<file path="src/rtl/lsu_unit_pkg.sv">
// Shared definitions for the load/store unit: RV32I width codes and FSM state encodings.
package lsu_defs;

    localparam int unsigned XLEN = 32;

    typedef logic [2:0] funct3_t;

    localparam funct3_t F3_B  = 3'b000;
    localparam funct3_t F3_H  = 3'b001;
    localparam funct3_t F3_W  = 3'b010;
    localparam funct3_t F3_BU = 3'b100;
    localparam funct3_t F3_HU = 3'b101;

    localparam logic [1:0] ST_IDLE   = 2'd0;
    localparam logic [1:0] ST_ACCESS = 2'd1;
    localparam logic [1:0] ST_DONE   = 2'd2;

endpackage

</file>
<file path="src/rtl/lsu_unit_if.sv">
// Simple req/ack data-bus between the load/store unit (master) and memory (slave).
interface lsu_unit_if;
    import lsu_defs::*;

    logic            bus_req;
    logic            bus_we;
    logic [XLEN-1:0] bus_addr;
    logic [3:0]      bus_be;
    logic [XLEN-1:0] bus_wdata;
    logic            bus_ack;
    logic [XLEN-1:0] bus_rdata;

    modport master (
        output bus_req, bus_we, bus_addr, bus_be, bus_wdata,
        input  bus_ack, bus_rdata
    );

    modport slave (
        input  bus_req, bus_we, bus_addr, bus_be, bus_wdata,
        output bus_ack, bus_rdata
    );

endinterface

</file>
<file path="src/rtl/lsu_unit_align.sv">
// Combinational lane logic: byte enables, store steering, load extraction and
// the misaligned/illegal-access flag.
module lsu_align
    import lsu_defs::*;
(
    input  funct3_t     funct3,
    input  logic [1:0]  addr_lo,
    input  logic        we,
    input  logic [31:0] wdata,
    input  logic [31:0] bus_rdata,
    output logic [3:0]  be,
    output logic [31:0] wdata_lanes,
    output logic [31:0] ld_data,
    output logic        misaligned
);

    logic [7:0]  byte_v;
    logic [15:0] half_v;

    always_comb begin
        case (addr_lo)
            2'd0:    byte_v = bus_rdata[7:0];
            2'd1:    byte_v = bus_rdata[15:8];
            2'd2:    byte_v = bus_rdata[23:16];
            default: byte_v = bus_rdata[31:24];
        endcase
        half_v = addr_lo[1] ? bus_rdata[31:16] : bus_rdata[15:0];
    end

    always_comb begin
        be          = 4'b0000;
        wdata_lanes = wdata;
        ld_data     = bus_rdata;
        misaligned  = 1'b0;
        case (funct3)
            F3_B, F3_BU: begin
                be          = 4'b0001 << addr_lo;
                wdata_lanes = {4{wdata[7:0]}};
                ld_data     = (funct3 == F3_B) ? {{24{byte_v[7]}}, byte_v} : {24'd0, byte_v};
                misaligned  = we && (funct3 == F3_BU);
            end
            F3_H, F3_HU: begin
                be          = addr_lo[1] ? 4'b1100 : 4'b0011;
                wdata_lanes = {2{wdata[15:0]}};
                ld_data     = (funct3 == F3_H) ? {{16{half_v[15]}}, half_v} : {16'd0, half_v};
                misaligned  = addr_lo[0] || (we && (funct3 == F3_HU));
            end
            F3_W: begin
                be         = 4'b1111;
                misaligned = (addr_lo != 2'b00);
            end
            default: misaligned = 1'b1;
        endcase
    end

endmodule

</file>
<file path="src/rtl/lsu_unit.sv">
// Memory-stage load/store unit: one byte/half/word access per start over a req/ack bus,
// with misalignment rejection and an ack timeout.
module lsu_unit
    import lsu_defs::*;
#(
    parameter int unsigned V       = 32,
    parameter int unsigned TIMEOUT = 255
) (
    input  logic         clk,
    input  logic         reset,
    input  logic         start,
    input  logic         mem_write,
    input  logic [2:0]   funct3,
    input  logic [V-1:0] addr,
    input  logic [V-1:0] wdata,
    output logic         stall,
    output logic         done,
    output logic [V-1:0] rdata,
    output logic         misaligned,
    output logic         bus_err,
    lsu_unit_if.master   bus
);

    localparam int unsigned CW = $clog2(TIMEOUT + 1);

    logic [1:0]    state_q, state_d;
    logic          we_q, we_d;
    funct3_t       f3_q, f3_d;
    logic [V-1:0]  addr_q, addr_d;
    logic [V-1:0]  wdata_q, wdata_d;
    logic [V-1:0]  rdata_q, rdata_d;
    logic          mis_q, mis_d;
    logic          err_q, err_d;
    logic [CW-1:0] cnt_q, cnt_d;

    logic          in_idle, in_access;
    funct3_t       al_f3;
    logic [1:0]    al_lo;
    logic          al_we;
    logic [3:0]    al_be;
    logic [V-1:0]  al_lanes;
    logic [V-1:0]  al_ld;
    logic          al_mis;

    assign in_idle   = (state_q == ST_IDLE);
    assign in_access = (state_q == ST_ACCESS);

    // In IDLE the aligner judges the incoming request; afterwards it works on the captured one.
    assign al_f3 = in_idle ? funct3    : f3_q;
    assign al_lo = in_idle ? addr[1:0] : addr_q[1:0];
    assign al_we = in_idle ? mem_write : we_q;

    lsu_align u_align (
        .funct3      (al_f3),
        .addr_lo     (al_lo),
        .we          (al_we),
        .wdata       (wdata_q),
        .bus_rdata   (bus.bus_rdata),
        .be          (al_be),
        .wdata_lanes (al_lanes),
        .ld_data     (al_ld),
        .misaligned  (al_mis)
    );

    always_comb begin
        state_d = state_q;
        we_d    = we_q;
        f3_d    = f3_q;
        addr_d  = addr_q;
        wdata_d = wdata_q;
        rdata_d = rdata_q;
        mis_d   = mis_q;
        err_d   = err_q;
        cnt_d   = cnt_q;
        case (state_q)
            ST_IDLE: begin
                if (start) begin
                    we_d    = mem_write;
                    f3_d    = funct3;
                    addr_d  = addr;
                    wdata_d = wdata;
                    rdata_d = '0;
                    err_d   = 1'b0;
                    mis_d   = al_mis;
                    cnt_d   = '0;
                    state_d = al_mis ? ST_DONE : ST_ACCESS;
                end
            end
            ST_ACCESS: begin
                // Ack takes priority over an expiring counter.
                if (bus.bus_ack) begin
                    rdata_d = we_q ? '0 : al_ld;
                    state_d = ST_DONE;
                end else if (cnt_q == CW'(TIMEOUT - 1)) begin
                    err_d   = 1'b1;
                    rdata_d = '0;
                    state_d = ST_DONE;
                end else begin
                    cnt_d = cnt_q + CW'(1);
                end
            end
            default: state_d = ST_IDLE;
        endcase
    end

    always_ff @(posedge clk) begin
        if (reset) begin
            state_q <= ST_IDLE;
            we_q    <= 1'b0;
            f3_q    <= F3_B;
            addr_q  <= '0;
            wdata_q <= '0;
            rdata_q <= '0;
            mis_q   <= 1'b0;
            err_q   <= 1'b0;
            cnt_q   <= '0;
        end else begin
            state_q <= state_d;
            we_q    <= we_d;
            f3_q    <= f3_d;
            addr_q  <= addr_d;
            wdata_q <= wdata_d;
            rdata_q <= rdata_d;
            mis_q   <= mis_d;
            err_q   <= err_d;
            cnt_q   <= cnt_d;
        end
    end

    assign stall      = (in_idle && start) || in_access;
    assign done       = (state_q == ST_DONE);
    assign rdata      = rdata_q;
    assign misaligned = mis_q;
    assign bus_err    = err_q;

    assign bus.bus_req   = in_access;
    assign bus.bus_we    = in_access && we_q;
    assign bus.bus_addr  = in_access ? {addr_q[V-1:2], 2'b00} : '0;
    assign bus.bus_be    = in_access ? al_be : 4'b0000;
    assign bus.bus_wdata = in_access ? al_lanes : '0;

endmodule

</file>
<file path="src/flat_wrapper.sv">
// flat-port wrapper written by rule: the top's interface ports become plain ports
module lsu_unit_flat import lsu_defs::*;
#(
    parameter int unsigned V       = 32,
    parameter int unsigned TIMEOUT = 255
)
  (clk, reset, start, mem_write, funct3, addr, wdata, stall, done, rdata, misaligned, bus_err, bus_bus_req, bus_bus_we, bus_bus_addr, bus_bus_be, bus_bus_wdata, bus_bus_ack, bus_bus_rdata);
  lsu_unit_if bus_i ();
  input  logic clk;
  input  logic reset;
  input  logic start;
  input  logic mem_write;
  input  logic [2:0] funct3;
  input  logic [V-1:0] addr;
  input  logic [V-1:0] wdata;
  output logic stall;
  output logic done;
  output logic [V-1:0] rdata;
  output logic misaligned;
  output logic bus_err;
  output wire logic [$bits(bus_i.bus_req)-1:0] bus_bus_req;
  output wire logic [$bits(bus_i.bus_we)-1:0] bus_bus_we;
  output wire logic [$bits(bus_i.bus_addr)-1:0] bus_bus_addr;
  output wire logic [$bits(bus_i.bus_be)-1:0] bus_bus_be;
  output wire logic [$bits(bus_i.bus_wdata)-1:0] bus_bus_wdata;
  input wire logic [$bits(bus_i.bus_ack)-1:0] bus_bus_ack;
  input wire logic [$bits(bus_i.bus_rdata)-1:0] bus_bus_rdata;
  assign bus_bus_req = bus_i.bus_req;
  assign bus_bus_we = bus_i.bus_we;
  assign bus_bus_addr = bus_i.bus_addr;
  assign bus_bus_be = bus_i.bus_be;
  assign bus_bus_wdata = bus_i.bus_wdata;
  assign bus_i.bus_ack = bus_bus_ack;
  assign bus_i.bus_rdata = bus_bus_rdata;
  lsu_unit #(.V(V), .TIMEOUT(TIMEOUT)) u_core (.clk(clk), .reset(reset), .start(start), .mem_write(mem_write), .funct3(funct3), .addr(addr), .wdata(wdata), .stall(stall), .done(done), .rdata(rdata), .misaligned(misaligned), .bus_err(bus_err), .bus(bus_i));
endmodule
</file>
<file path="config.mk">
export PLATFORM = asap7
export DESIGN_NAME = lsu_unit_flat
export DESIGN_NICKNAME = d
export VERILOG_FILES = /design/src/rtl/lsu_unit_pkg.sv /design/src/rtl/lsu_unit_if.sv /design/src/rtl/lsu_unit_align.sv /design/src/rtl/lsu_unit.sv /design/src/flat_wrapper.sv
export SDC_FILE = /design/constraint.sdc
export NUM_CORES = 1
export LEC_CHECK = 0
export BUFFER_PORTS_ARGS = -buffer_cell BUFx2_ASAP7_75t_R
export CORE_ASPECT_RATIO = 1.4
export CORE_UTILIZATION = 40
export CORNER = WC
export CTS_BUF_LIST = BUFx8_ASAP7_75t_R
export DETAILED_ROUTE_END_ITERATION = 16
export PLACE_DENSITY_LB_ADDON = 0.3
export SYNTH_ARGS = -nofsm -noshare
export SYNTH_HDL_FRONTEND = slang
export SYNTH_SLANG_ARGS = --single-unit
</file>
<file path="constraint.sdc">
# times in ps, capacitances in fF
create_clock -name clk -period 935 [get_ports clk]
set_clock_uncertainty 20 [all_clocks]
set_input_delay 46.75 -clock clk [delete_from_list [all_inputs] [get_ports clk]]
set_output_delay 46.75 -clock clk [all_outputs]
set_load 1 [all_outputs]
</file>
<file path="asap7_excerpts/config.mk">
# Some lines of asap7/config.mk
# The design's config.mk overrides what is set with ?=.
export DONT_USE_CELLS          = *x1p*_ASAP7* *xp*_ASAP7*
export DONT_USE_CELLS          += SDF* ICG*
export MIN_ROUTING_LAYER       ?= M2
export MIN_CLK_ROUTING_LAYER   ?= M4
export MAX_ROUTING_LAYER       ?= M7
</file>
<file path="asap7_excerpts/tech.lef">
# Some lines of asap7/lef/asap7_tech_1x_201209.lef
LAYER M2
  TYPE ROUTING ;
  DIRECTION HORIZONTAL ;
  WIDTH 0.018 ;
  PITCH 0.045 0.036 ;
END M2
LAYER M3
  TYPE ROUTING ;
  DIRECTION VERTICAL ;
  PITCH 0.036 ;
  WIDTH 0.018 ;
END M3
LAYER M4
  TYPE ROUTING ;
  DIRECTION HORIZONTAL ;
  PITCH 0.048 ;
  WIDTH 0.024 ;
END M4
LAYER M5
  TYPE ROUTING ;
  DIRECTION VERTICAL ;
  PITCH 0.048 ;
  WIDTH 0.024 ;
END M5
LAYER M6
  TYPE ROUTING ;
  DIRECTION HORIZONTAL ;
  PITCH 0.064 ;
  WIDTH 0.032 ;
END M6
LAYER M7
  TYPE ROUTING ;
  DIRECTION VERTICAL ;
  PITCH 0.064 ;
  WIDTH 0.032 ;
  TYPE ROUTING ;
  DIRECTION VERTICAL ;
END M7
# Some lines of asap7/lef/asap7sc7p5t_28_R_1x_220121a.lef
SITE asap7sc7p5t
  CLASS CORE ;
  SIZE 0.054 BY 0.270 ;
END asap7sc7p5t
</file>
<file path="asap7_excerpts/setRC.tcl">
# Some lines of asap7/setRC.tcl
# kohm/um and fF/um, for estimates until the routed wires are extracted.
set_layer_rc -layer M2 -resistance 4.62311E-02 -capacitance 1.84542E-01
set_layer_rc -layer M3 -resistance 3.63251E-02 -capacitance 1.53955E-01
set_layer_rc -layer M4 -resistance 2.03083E-02 -capacitance 1.89434E-01
set_layer_rc -layer M5 -resistance 1.93005E-02 -capacitance 1.71593E-01
set_layer_rc -layer M6 -resistance 1.18619E-02 -capacitance 1.76146E-01
set_layer_rc -layer M7 -resistance 1.25311E-02 -capacitance 1.47030E-01
set_wire_rc -signal -resistance 3.23151E-02 -capacitance 1.73323E-01
set_wire_rc -clock -resistance 5.13971E-02 -capacitance 1.44549E-01
</file>
<file path="asap7_excerpts/cells.lib">
/* Parts of the Liberty data used for synthesis and timing (excerpt, values as in the source).
   Cells: for some kinds of gate, the type with the most total area after synthesis (run 1). It also
   covers part of the worst setup path after synthesis (run 1). Delay tables are given for some arcs
   of that path, cut to the rows and columns near its slews and loads. Where several tables fit an
   arc's edges, the slowest sets its delay; tables that set no delay on this path are left out. All
   files have the units and conditions of the first. Other cells, attributes and tables are omitted.
   */
/* asap7/lib/NLDM/asap7sc7p5t_AO_RVT_SS_nldm_211120.lib.gz */
library (asap7sc7p5t_AO_RVT_SS_nldm_211120) {
  delay_model : table_lookup;
  capacitive_load_unit (1,ff);
  leakage_power_unit : "1pW";
  time_unit : "1ps";
  voltage_unit : "1V";
  nom_temperature : 100;
  nom_voltage : 0.63;
  operating_conditions (PVT_0P63V_100C) {
    process : 1;
    temperature : 100;
    voltage : 0.63;
  }
  lu_table_template (delay_template_7x7_x1) {
    variable_1 : input_net_transition;
    variable_2 : total_output_net_capacitance;
  }
  cell (AO21x1_ASAP7_75t_R) {
    area : 0.08748;
    pin (Y) {
      direction : output;
      function : "(A1 * A2) + (B)";
      timing () {
        related_pin : "B";
        timing_sense : positive_unate;
        timing_type : combinational;
        when : "(!A1 * A2)";
        cell_fall (delay_template_7x7_x1) {
          index_1 ("20, 40");
          index_2 ("1.44, 2.88");
          values ( \
            "39.5338, 47.4676", \
            "44.2429, 52.202" \
          );
        }
      }
    }
    pin (A1) {
      direction : input;
      capacitance : 0.514506;
    }
    pin (A2) {
      direction : input;
      capacitance : 0.528252;
    }
    pin (B) {
      direction : input;
      capacitance : 0.529141;
    }
  }
}
/* asap7/lib/NLDM/asap7sc7p5t_INVBUF_RVT_SS_nldm_220122.lib.gz */
library (asap7sc7p5t_INVBUF_RVT_SS_nldm_211120) {
  lu_table_template (delay_template_7x7_x1) {
    variable_1 : input_net_transition;
    variable_2 : total_output_net_capacitance;
  }
  cell (BUFx2_ASAP7_75t_R) {
    area : 0.0729;
    leakage_power () {
      value : 1885.9;
    }
    pin (Y) {
      direction : output;
      function : "A";
    }
    pin (A) {
      direction : input;
      capacitance : 0.5065;
    }
  }
  cell (BUFx6f_ASAP7_75t_R) {
    area : 0.1458;
    pin (Y) {
      direction : output;
      function : "A";
      timing () {
        related_pin : "A";
        timing_sense : positive_unate;
        timing_type : combinational;
        cell_fall (delay_template_7x7_x1) {
          index_1 ("10, 20, 40, 80");
          index_2 ("2.88, 5.76");
          values ( \
            "25.3251, 28.6431", \
            "28.8082, 32.1925", \
            "35.6888, 39.0962", \
            "45.8207, 49.4843" \
          );
        }
      }
    }
    pin (A) {
      direction : input;
      capacitance : 1.11924;
    }
  }
}
/* asap7/lib/NLDM/asap7sc7p5t_OA_RVT_SS_nldm_211120.lib.gz */
library (asap7sc7p5t_OA_RVT_SS_nldm_211120) {
  lu_table_template (delay_template_7x7_x1) {
    variable_1 : input_net_transition;
    variable_2 : total_output_net_capacitance;
  }
  cell (OA211x2_ASAP7_75t_R) {
    area : 0.11664;
    leakage_power () {
      value : 2244.72;
    }
    pin (Y) {
      direction : output;
      function : "(A1 * B * C) + (A2 * B * C)";
    }
    pin (A1) {
      direction : input;
      capacitance : 0.452518;
    }
    pin (A2) {
      direction : input;
      capacitance : 0.481403;
    }
    pin (B) {
      direction : input;
      capacitance : 0.364942;
    }
    pin (C) {
      direction : input;
      capacitance : 0.375156;
    }
  }
  cell (OA21x2_ASAP7_75t_R) {
    area : 0.10206;
    pin (Y) {
      direction : output;
      function : "(A1 * B) + (A2 * B)";
      timing () {
        related_pin : "A1";
        timing_sense : positive_unate;
        timing_type : combinational;
        cell_rise (delay_template_7x7_x1) {
          index_1 ("20, 40, 80, 160");
          index_2 ("1.44, 2.88, 5.76");
          values ( \
            "35.1807, 40.9632, 51.1013", \
            "41.7221, 47.4843, 57.5448", \
            "52.1148, 57.9889, 68.2096", \
            "66.5878, 72.7347, 82.9906" \
          );
        }
      }
    }
    pin (A1) {
      direction : input;
      capacitance : 0.513005;
    }
    pin (A2) {
      direction : input;
      capacitance : 0.542924;
    }
    pin (B) {
      direction : input;
      capacitance : 0.531608;
    }
  }
}
/* asap7/lib/NLDM/asap7sc7p5t_SEQ_RVT_SS_nldm_220123.lib */
library (asap7sc7p5t_SEQ_RVT_SS_nldm_220123) {
  lu_table_template (delay_template_7x7) {
    variable_1 : input_net_transition;
    variable_2 : total_output_net_capacitance;
  }
  cell (DFFHQNx1_ASAP7_75t_R) {
    area : 0.2916;
    leakage_power () {
      value : 3148.24;
    }
    pin (QN) {
      direction : output;
      function : "IQN";
      timing () {
        related_pin : "CLK";
        timing_sense : non_unate;
        timing_type : rising_edge;
        cell_fall (delay_template_7x7) {
          index_1 ("5, 10");
          index_2 ("0.72, 1.44");
          values ( \
            "68.9433, 77.2515", \
            "70.7562, 79.0601" \
          );
        }
      }
    }
    pin (CLK) {
      direction : input;
      capacitance : 0.446638;
    }
    pin (D) {
      direction : input;
      capacitance : 0.524726;
    }
    ff (IQN,IQNN) {
      clocked_on : "CLK";
      next_state : "!D";
    }
  }
}
/* asap7/lib/NLDM/asap7sc7p5t_SIMPLE_RVT_SS_nldm_211120.lib.gz */
library (asap7sc7p5t_SIMPLE_RVT_SS_nldm_211120) {
  lu_table_template (delay_template_7x7_x1) {
    variable_1 : input_net_transition;
    variable_2 : total_output_net_capacitance;
  }
  cell (NOR3x1_ASAP7_75t_R) {
    area : 0.16038;
    pin (Y) {
      direction : output;
      function : "(!A * !B * !C)";
      timing () {
        related_pin : "A";
        timing_sense : negative_unate;
        timing_type : combinational;
        cell_rise (delay_template_7x7_x1) {
          index_1 ("20, 40, 80");
          index_2 ("0.72, 1.44, 2.88");
          values ( \
            "17.5626, 22.2951, 31.8136", \
            "21.2612, 27.4077, 37.4939", \
            "25.4342, 33.4728, 46.7036" \
          );
        }
      }
    }
    pin (A) {
      direction : input;
      capacitance : 1.23665;
    }
    pin (B) {
      direction : input;
      capacitance : 1.19875;
    }
    pin (C) {
      direction : input;
      capacitance : 1.15363;
    }
  }
}
</file>
# Use of the excerpt's cells after synthesis (run 1)
# lib_cell count total_area_um2
set synth_cells_by_type {}
lappend synth_cells_by_type {DFFHQNx1 112 32.659}
lappend synth_cells_by_type {OA211x2 108 12.597}
lappend synth_cells_by_type {BUFx2 141 10.279}
lappend synth_cells_by_type {OA21x2 37 3.776}
lappend synth_cells_by_type {BUFx6f 13 1.895}
lappend synth_cells_by_type {AO21x1 14 1.225}
lappend synth_cells_by_type {NOR3x1 2 0.321}
lappend synth_cells_by_type {{types not in the excerpt (32)} 383 35.808}
lappend synth_cells_by_type {{all cells} 810 98.561}

# Worst setup path after synthesis (run 1), arc by arc
# Ideal clock, no wire load.
dict set report synth_path_start {
  path_kind {reg2out}
  launch_clock_arrival_ps 0.0
}
# lib_cell arc edges in_slew_ps load_fF cell_delay_ps
set synth_arcs {}
lappend synth_arcs {DFFHQNx1 CLK->QN rise->fall 0.0 1.12 71.7}
lappend synth_arcs {BUFx6f A->Y fall->fall 35.8 5.24 37.1}
lappend synth_arcs {NAND2x2 A->Y fall->rise 16.7 1.61 19.5}
lappend synth_arcs {BUFx6f A->Y rise->rise 22.8 6.68 31.8}
lappend synth_arcs {BUFx6f A->Y rise->rise 22.1 7.17 32.2}
lappend synth_arcs {NOR2x1 B->Y rise->fall 23.3 1.59 21.1}
lappend synth_arcs {AO21x1 B->Y fall->fall 23.5 2.34 45.3}
lappend synth_arcs {BUFx3 A->Y fall->fall 31.4 5.00 41.6}
lappend synth_arcs {BUFx3 A->Y fall->fall 24.2 5.35 39.8}
lappend synth_arcs {BUFx3 A->Y fall->fall 25.2 9.41 47.3}
lappend synth_arcs {NOR3x1 A->Y fall->rise 38.1 2.03 31.1}
lappend synth_arcs {OA21x2 A1->Y rise->rise 45.0 1.00 41.3}
dict set report synth_path_end {
  arrival_ps 459.7
  t_required_ps 868.2
  setup_slack_ps 408.5
}

==> metrics.md, run 1 <==
| Metric | Value |
|---|---|
| Crit end category | `output pin` |
| WP data required | `868 ps` |
| Largest net degree at the start of global routing | `109` |
| CTS resizes | `0` |
| Violated checks | `max-slew violations` |
| Setup TNS | `0 ps` |
| Via-per-instance ratio | `7.03` |
| Global-route total usage across every layer | `9.26%` |
| Fraction of registers with async set/reset | `0%` |
| DRC | `0` |
| CTS tree | `done` |
| Setup bufs post-CTS | `0` |
| Seq cells post-synth | `112` |
| First-pass GRT wire length | `3.68 mm` |
| F_max | `1260 MHz` |
| P_int | `0.000233 W` |
| Longest Clk Path Bufs | `2` |
| Status | `complete, but fails checks` |
| RSZ-0062 raised after global routing | `false` |
| Hold Crit Class | `in2reg` |
| Proportion of layout cells with a drive suffix above 1 | `54.2%` |
| Die X | `15.3 um` |
| Max-slew headroom | `-11.1%` |
| Final-stage net count | `1,060` |
| Critical Path Max Stage Delay | `151 ps` |
| Drt first pass iters | `4` |
| Final worst-path cycle share | `84.9%` |
| Setup WS pre-CTS | `220 ps` |
| Startpoint Class | `flop` |
| WL final | `2.44 mm` |
| Post-CTS Hold Buffers | `80` |
| Mapped Cells | `810` |
| Die ar. | `314 sq um` |
| Clk pwr share | `19.3%` |
| DR WL/cell | `2.22 um` |
| Worst-Skew Late Latency | `82 ps` |
| PD cells | `3170 nW/um^2` |
| Leak pwr | `1400 nW` |
| Number of global-route vias before repair | `7,132` |
| M4 wire len | `251 um` |
| Initial drt markers | `329` |
| M3 wire length | `1.20 mm` |
| Post-route minimum period | `793 ps` |
| Htree depth | `3` |
| Num Clock Sinks | `112` |
| Number of CTS-inserted buffers | `9` |
| ANT cells | `0` |
| Clock Pin Slew Worst Setup and Hold Paths | `31 ps` |
| Power Total | `0.000359 W` |
| Max cap viols | `0` |
| Util after Layout | `46.7%` |
| Psw | `0.000124 W` |
| Synthesis-to-layout area growth | `15.0%` |
| Post-synth top area share | `33.1%` |
| Initial Util | `40.6%` |
| Worst-path maximum fanout | `28` |
| Chip Height | `20.6 um` |
| Setup Viol. Count Final | `0` |
| Io pins | `210` |
| WHS | `4.40 ps` |
| Number of fill cells | `1,263` |
| Post-route ant nets | `0` |
| Peak VDD IR | `0.885 mV` |
| Synth area leaders | `DFFHQNx1 (33%), OA211x2 (13%), BUFx2 (10%), NAND2x1 (6.6%), NOR2x1 (4.1%)` |
| Seq pwr share | `39.5%` |
| Sequential-to-total area share from yosys stat | `33.1%` |
| Post-Syn Area | `98.6 sq um` |
| Remaining global-route overflow | `0` |
| CP Cell Sequence | `NAND2x2, NOR2x1, AO21x2, BUFx3, OA211x2, OA21x2, BUFx2` |
| Critical path class | `reg2out` |
| Sw Ratio | `34.6%` |
| Total number of vias | `7,707` |
| Max Slew Vio Count | `67` |
| Core box area | `243 sq um` |
| Yosys Warn Count | `1` |
| Yosys cell types | `39` |
| M2 wire length | `863 um` |
| Multi-input logic area | `49.6 sq um` |
| Final Hold Fails | `0` |
| Mean post-synth cell area | `0.122 sq um` |
| # rows | `68` |
| Crit-path slowest cell | `DFFHQNx1` |
| Top post-synthesis cells by count | `BUFx2 (141), DFFHQNx1 (112), OA211x2 (108), NAND2x1 (74), INVx1 (73)` |
| Seq. cell area | `32.7 sq um` |
| Tightest Pin Transition | `355 ps` |
| GPL Wtd Cong | `0.589` |
| Post-route setup slack | `142 ps` |
| Cell taking the most area after synthesis | `DFFHQNx1` |
| Gate power share | `41.2%` |
| Dpl hpwl | `1.76 mm` |
| Most frequent cell after synthesis | `BUFx2` |
| Buffers on Ports | `207` |
| Clk root buf | `BUFx8` |
| Primary FF master, synth | `DFFHQNx1` |
| Crit path DAT | `727 ps` |
stage by stage:
stage | cells | area (sq um)
6_report | 1096 | 113
3_3_place_gp | 1001 | 105
2_1_floorplan | 811 | 98.6
3_5_place_dp | 1001 | 105
5_1_grt | 1096 | 113
4_1_cts | 1096 | 113
layout make-up:
type / count / area share (%)
Clock buffer: 11 / 1.70
Sequential cell: 112 / 28.8
Inverter: 74 / 2.88
Multi-Input combinational cell: 462 / 43.8
Tap cell: 136 / 3.50
Tie cell: 2 / 0.0772
Timing Repair Buffer: 295 / 19.1
Clock inverter: 4 / 0.219
final timing paths:
check / startpoint / end / slack, ps / cells after the start
setup / recovery: u_core.state_q[1]$_SDFFE_PP0P_ / bus_bus_be[1] / 142 / 7
hold / removal: bus_bus_rdata[23] / u_core.rdata[23]$_SDFFE_PP0P_ / 4 / 3
setup reg to reg: u_core.state_q[1]$_SDFFE_PP0P_ / u_core.rdata[25]$_SDFFE_PP0P_ / 217 / 6
hold reg to reg: u_core.rdata[13]$_SDFFE_PP0P_ / u_core.rdata[13]$_SDFFE_PP0P_ / 75 / 2
cells by family (layout without fill, tap and decap cells):
kind of cell | count (synthesis) | count (layout) | synth area share, %
buffers and inverters | 235 | 384 | 16.5
AND/OR/NAND/NOR | 218 | 218 | 19.8
other | 1 | 2 | 0.0444
AO/OA/AOI/OAI | 241 | 241 | 30.0
flip-flops | 112 | 112 | 33.1
XOR/XNOR | 3 | 3 | 0.488
power by group through the flow:
stage	registers (W)	clock network, W	logic (W)
after global placement	0.000146	0	0.000142
after floorplan	0.000144	0	0.000138
after detailed placement	0.000146	0	0.000142
after global routing	0.000142	0.0000731	0.000155
final	0.000142	0.0000693	0.000148
after CTS	0.000142	0.0000704	0.000147
registers in the layout, summed over array words and instances, names as in the netlist:
name               count
u_core.misaligned      1
u_core.f3_q            3
u_core.cnt_q           8
u_core.state_q         2
u_core.we_q            1
u_core.bus_err         1
u_core.rdata          32
u_core.wdata_q        32
u_core.addr_q         32
routing by layer:
layer,track usage [%],up-vias,part of all wire [%]
M1,-,2995,-
M2,19.7,4100,35
M3,18.8,492,49
M4,3.30,120,10
M5,3.42,0,4.8
M6,0,0,0
M7,0,-,0
cells in the final DEF (no fill, tap or decap), types with 3 or more instances in the layout:
cell type and instances:
AND3x1 25, INVx2 3, AOI21x1 4, OR4x1 3
AO222x2 7, BUFx8 11, AOI22x1 16, NOR2x1 46
AO22x1 19, AOI211x1 16, OR3x1 13, AND2x2 10
AO21x1 13, AND4x1 3, AO32x1 9, OR2x2 37
NAND2x1 74, INVx1 73, OAI21x1 4, BUFx2 293
OA211x2 108, XOR2x2 3, OA21x2 37, DFFHQNx1 112
worst max-delay path, delay by kind of cell (launching register included):
| family | cells | cell delay, ps |
|---|---|---|
| DFF | 1 | 151 |
| and+or+nand+nor | 2 | 156 |
| AOI/OAI and AO/OA | 3 | 215 |
| buffers and inverters | 2 | 113 |
Note: power is estimated with default switching activity, not from simulation.
==> run 2, diff against run 1 <==
Clock period 935 ps to 675 ps, I/O delays scaled along.
==> metrics.md, run 2 (synthesis results as in run 1) <==
| Metric | Value |
|---|---|
| Initial Util | `40.6% (unchanged)` |
| Proportion of layout cells with a drive suffix above 1 | `54.7% (was 54.2%)` |
| Hold Crit Class | `in2reg (unchanged)` |
| Post-route ant nets | `0 (unchanged)` |
| GPL Wtd Cong | `0.617 (was 0.589)` |
| Worst-Skew Late Latency | `81 ps (was 82 ps)` |
| Setup TNS | `0 ps (unchanged)` |
| Max-slew headroom | `12.7% (was -11.1%)` |
| CTS tree | `done (unchanged)` |
| Io pins | `210 (unchanged)` |
| Total number of vias | `7,786 (was 7,707)` |
| Global-route total usage across every layer | `9.35% (was 9.26%)` |
| Psw | `0.000173 W (was 0.000124 W)` |
| Chip Height | `20.6 um (unchanged)` |
| Die ar. | `314 sq um (unchanged)` |
| Remaining global-route overflow | `0 (unchanged)` |
| WHS | `5.08 ps (was 4.40 ps)` |
| PD cells | `4330 nW/um^2 (was 3170 nW/um^2)` |
| Startpoint Class | `flop (unchanged)` |
| Final-stage net count | `1,074 (was 1,060)` |
| Peak VDD IR | `1.27 mV (was 0.885 mV)` |
| Post-route minimum period | `640 ps` |
| P_int | `0.000321 W (was 0.000233 W)` |
| Htree depth | `3 (unchanged)` |
| Core box area | `243 sq um (unchanged)` |
| DRC | `0 (unchanged)` |
| Gate power share | `41.9% (was 41.2%)` |
| Longest Clk Path Bufs | `2 (unchanged)` |
| Clk pwr share | `18.6% (was 19.3%)` |
| DP Area | `106 sq um (was 105 sq um)` |
| Via-per-instance ratio | `7.01 (was 7.03)` |
| Number of fill cells | `1,290 (was 1,263)` |
| WP data required | `621 ps (was 868 ps)` |
| Leak pwr | `1420 nW (was 1400 nW)` |
| Worst-path maximum fanout | `18 (was 28)` |
| F_max | `1560 MHz` |
| Clock Pin Slew Worst Setup and Hold Paths | `30 ps (was 31 ps)` |
| Commonest non-fill, non-tap cells in the layout | `BUFx2 (302), DFFHQNx1 (111), OA211x2 (108), INVx1 (75), NAND2x1 (75) (was BUFx2 (293), DFFHQNx1 (112), OA211x2 (108), NAND2x1 (74), INVx1 (73))` |
| Drt first pass iters | `4 (unchanged)` |
| Post-route design area | `114 sq um (was 113 sq um)` |
| Crit end category | `output pin (unchanged)` |
| Final Hold Fails | `0 (unchanged)` |
| # rows | `68 (unchanged)` |
| Critical path class | `reg2out (unchanged)` |
| Max Slew Vio Count | `0 (was 67)` |
| Crit path DAT | `587 ps (was 727 ps)` |
| Setup Viol. Count Final | `0 (unchanged)` |
| First-pass GRT wire length | `3.73 mm (was 3.68 mm)` |
| Initial drt markers | `246 (was 329)` |
| Synthesis-to-layout area growth | `16.1% (was 15.0%)` |
| Sw Ratio | `34.9% (was 34.6%)` |
| ANT cells | `0 (unchanged)` |
| Power Total | `0.000495 W (was 0.000359 W)` |
| Tightest Pin Transition | `279 ps (was 355 ps)` |
| Number of CTS-inserted buffers | `9 (unchanged)` |
| DR WL/cell | `2.22 um (about the same)` |
| Die X | `15.3 um (unchanged)` |
| Status | `finished, final reports clean (was complete, but fails checks)` |
| Dpl hpwl | `1.78 mm (was 1.76 mm)` |
| Util after Layout | `47.1% (was 46.7%)` |
| Seq pwr share | `39.5% (about the same)` |
| Most common cell after layout, fill and taps aside | `BUFx2 (unchanged)` |
| Final worst-path cycle share | `94.9%` |
| Number of global-route vias before repair | `7,135 (was 7,132)` |
| WL final | `2.47 mm (was 2.44 mm)` |
| RSZ-0062 raised after global routing | `false (unchanged)` |
| Num Clock Sinks | `112 (unchanged)` |
| Max cap viols | `0 (unchanged)` |
| Clk root buf | `BUFx8 (unchanged)` |
| Buffers on Ports | `207 (unchanged)` |
| Largest net degree at the start of global routing | `89 (was 109)` |
[run 2: changes by cell type in the layout (fill, tap and decap cells not counted), moves of 2 or more]
cell	previous run	this run
BUFx2	293	302
INVx1	73	75
BUFx3	1	4
INVx3	2	0
[run 2: metrics by stage]
stage,instances,setup slack [ps]
floorplan,811,155
global placement,1007,54.6
detailed placement,1007,42.7
CTS,1107,15.3
global route,1111,12.9
finish,1111,34.6
[run 2: repair_timing]
item / in CTS / in global routing
setup buffers: 0 / 2
endpoints found under the setup margin: 8 / 8
pin swaps: 1 / 1
resized for setup: 2 / 1
cloned: 1 / 0
hold endpoints to repair: 82 / 2
hold buffers: 83 / 2
[run 2: worst paths after layout]
check | to | from | depth (start not counted) | slack [ps]
max | bus_bus_wdata[27] | u_core.state_q[1]$_SDFFE_PP0P_ | 8 | 35
min | u_core.rdata[28]$_SDFFE_PP0P_ | bus_bus_rdata[28] | 4 | 5
max reg2reg | u_core.rdata[31]$_SDFFE_PP0P_ | u_core.state_q[1]$_SDFFE_PP0P_ | 7 | 56
min reg2reg | u_core.rdata[10]$_SDFFE_PP0P_ | u_core.rdata[10]$_SDFFE_PP0P_ | 2 | 75
[run 2: power groups by stage]
stage | clock network, W | registers (W) | logic (W)
detailed placement | 0 | 0.000201 | 0.000197
finish | 0.0000922 | 0.000196 | 0.000207
CTS | 0.0000940 | 0.000196 | 0.000205
floorplan | 0 | 0.000199 | 0.000191
global route | 0.0000982 | 0.000197 | 0.000218
global placement | 0 | 0.000201 | 0.000197
[run 2: metal layers]
metal | vias to the layer above | track usage (%) | routed length (um)
M6 | 0 | 0 | 0
M3 | 478 | 18.8 | 1200
M5 | 0 | 3.81 | 126
M2 | 4159 | 19.9 | 893
M7 | - | 0 | 0
M1 | 3025 | - | -
M4 | 124 | 3.06 | 241
[run 2: cell type report]
| class | instances | area [sq um] | area share, % |
|---|---|---|---|
| multi-input combinational | 463 | 49.7 | 43.4 |
| sequential | 112 | 32.7 | 28.6 |
| timing repair buffer | 308 | 22.7 | 19.8 |
| tap | 136 | 3.97 | 3.47 |
| inverter | 74 | 3.27 | 2.85 |
| clock buffer | 10 | 1.75 | 1.53 |
| clock inverter | 6 | 0.335 | 0.293 |
| tie | 2 | 0.0875 | 0.0765 |
[run 2: worst max-delay path, cell delays in order, from the launching register on]
cell      delay (ps)
DFFHQNx1         104
BUFx3             61
AND2x2            60
OA21x2            61
BUFx3             65
NAND2x1           22
OA211x2           56
OA21x2            39
BUFx2             31
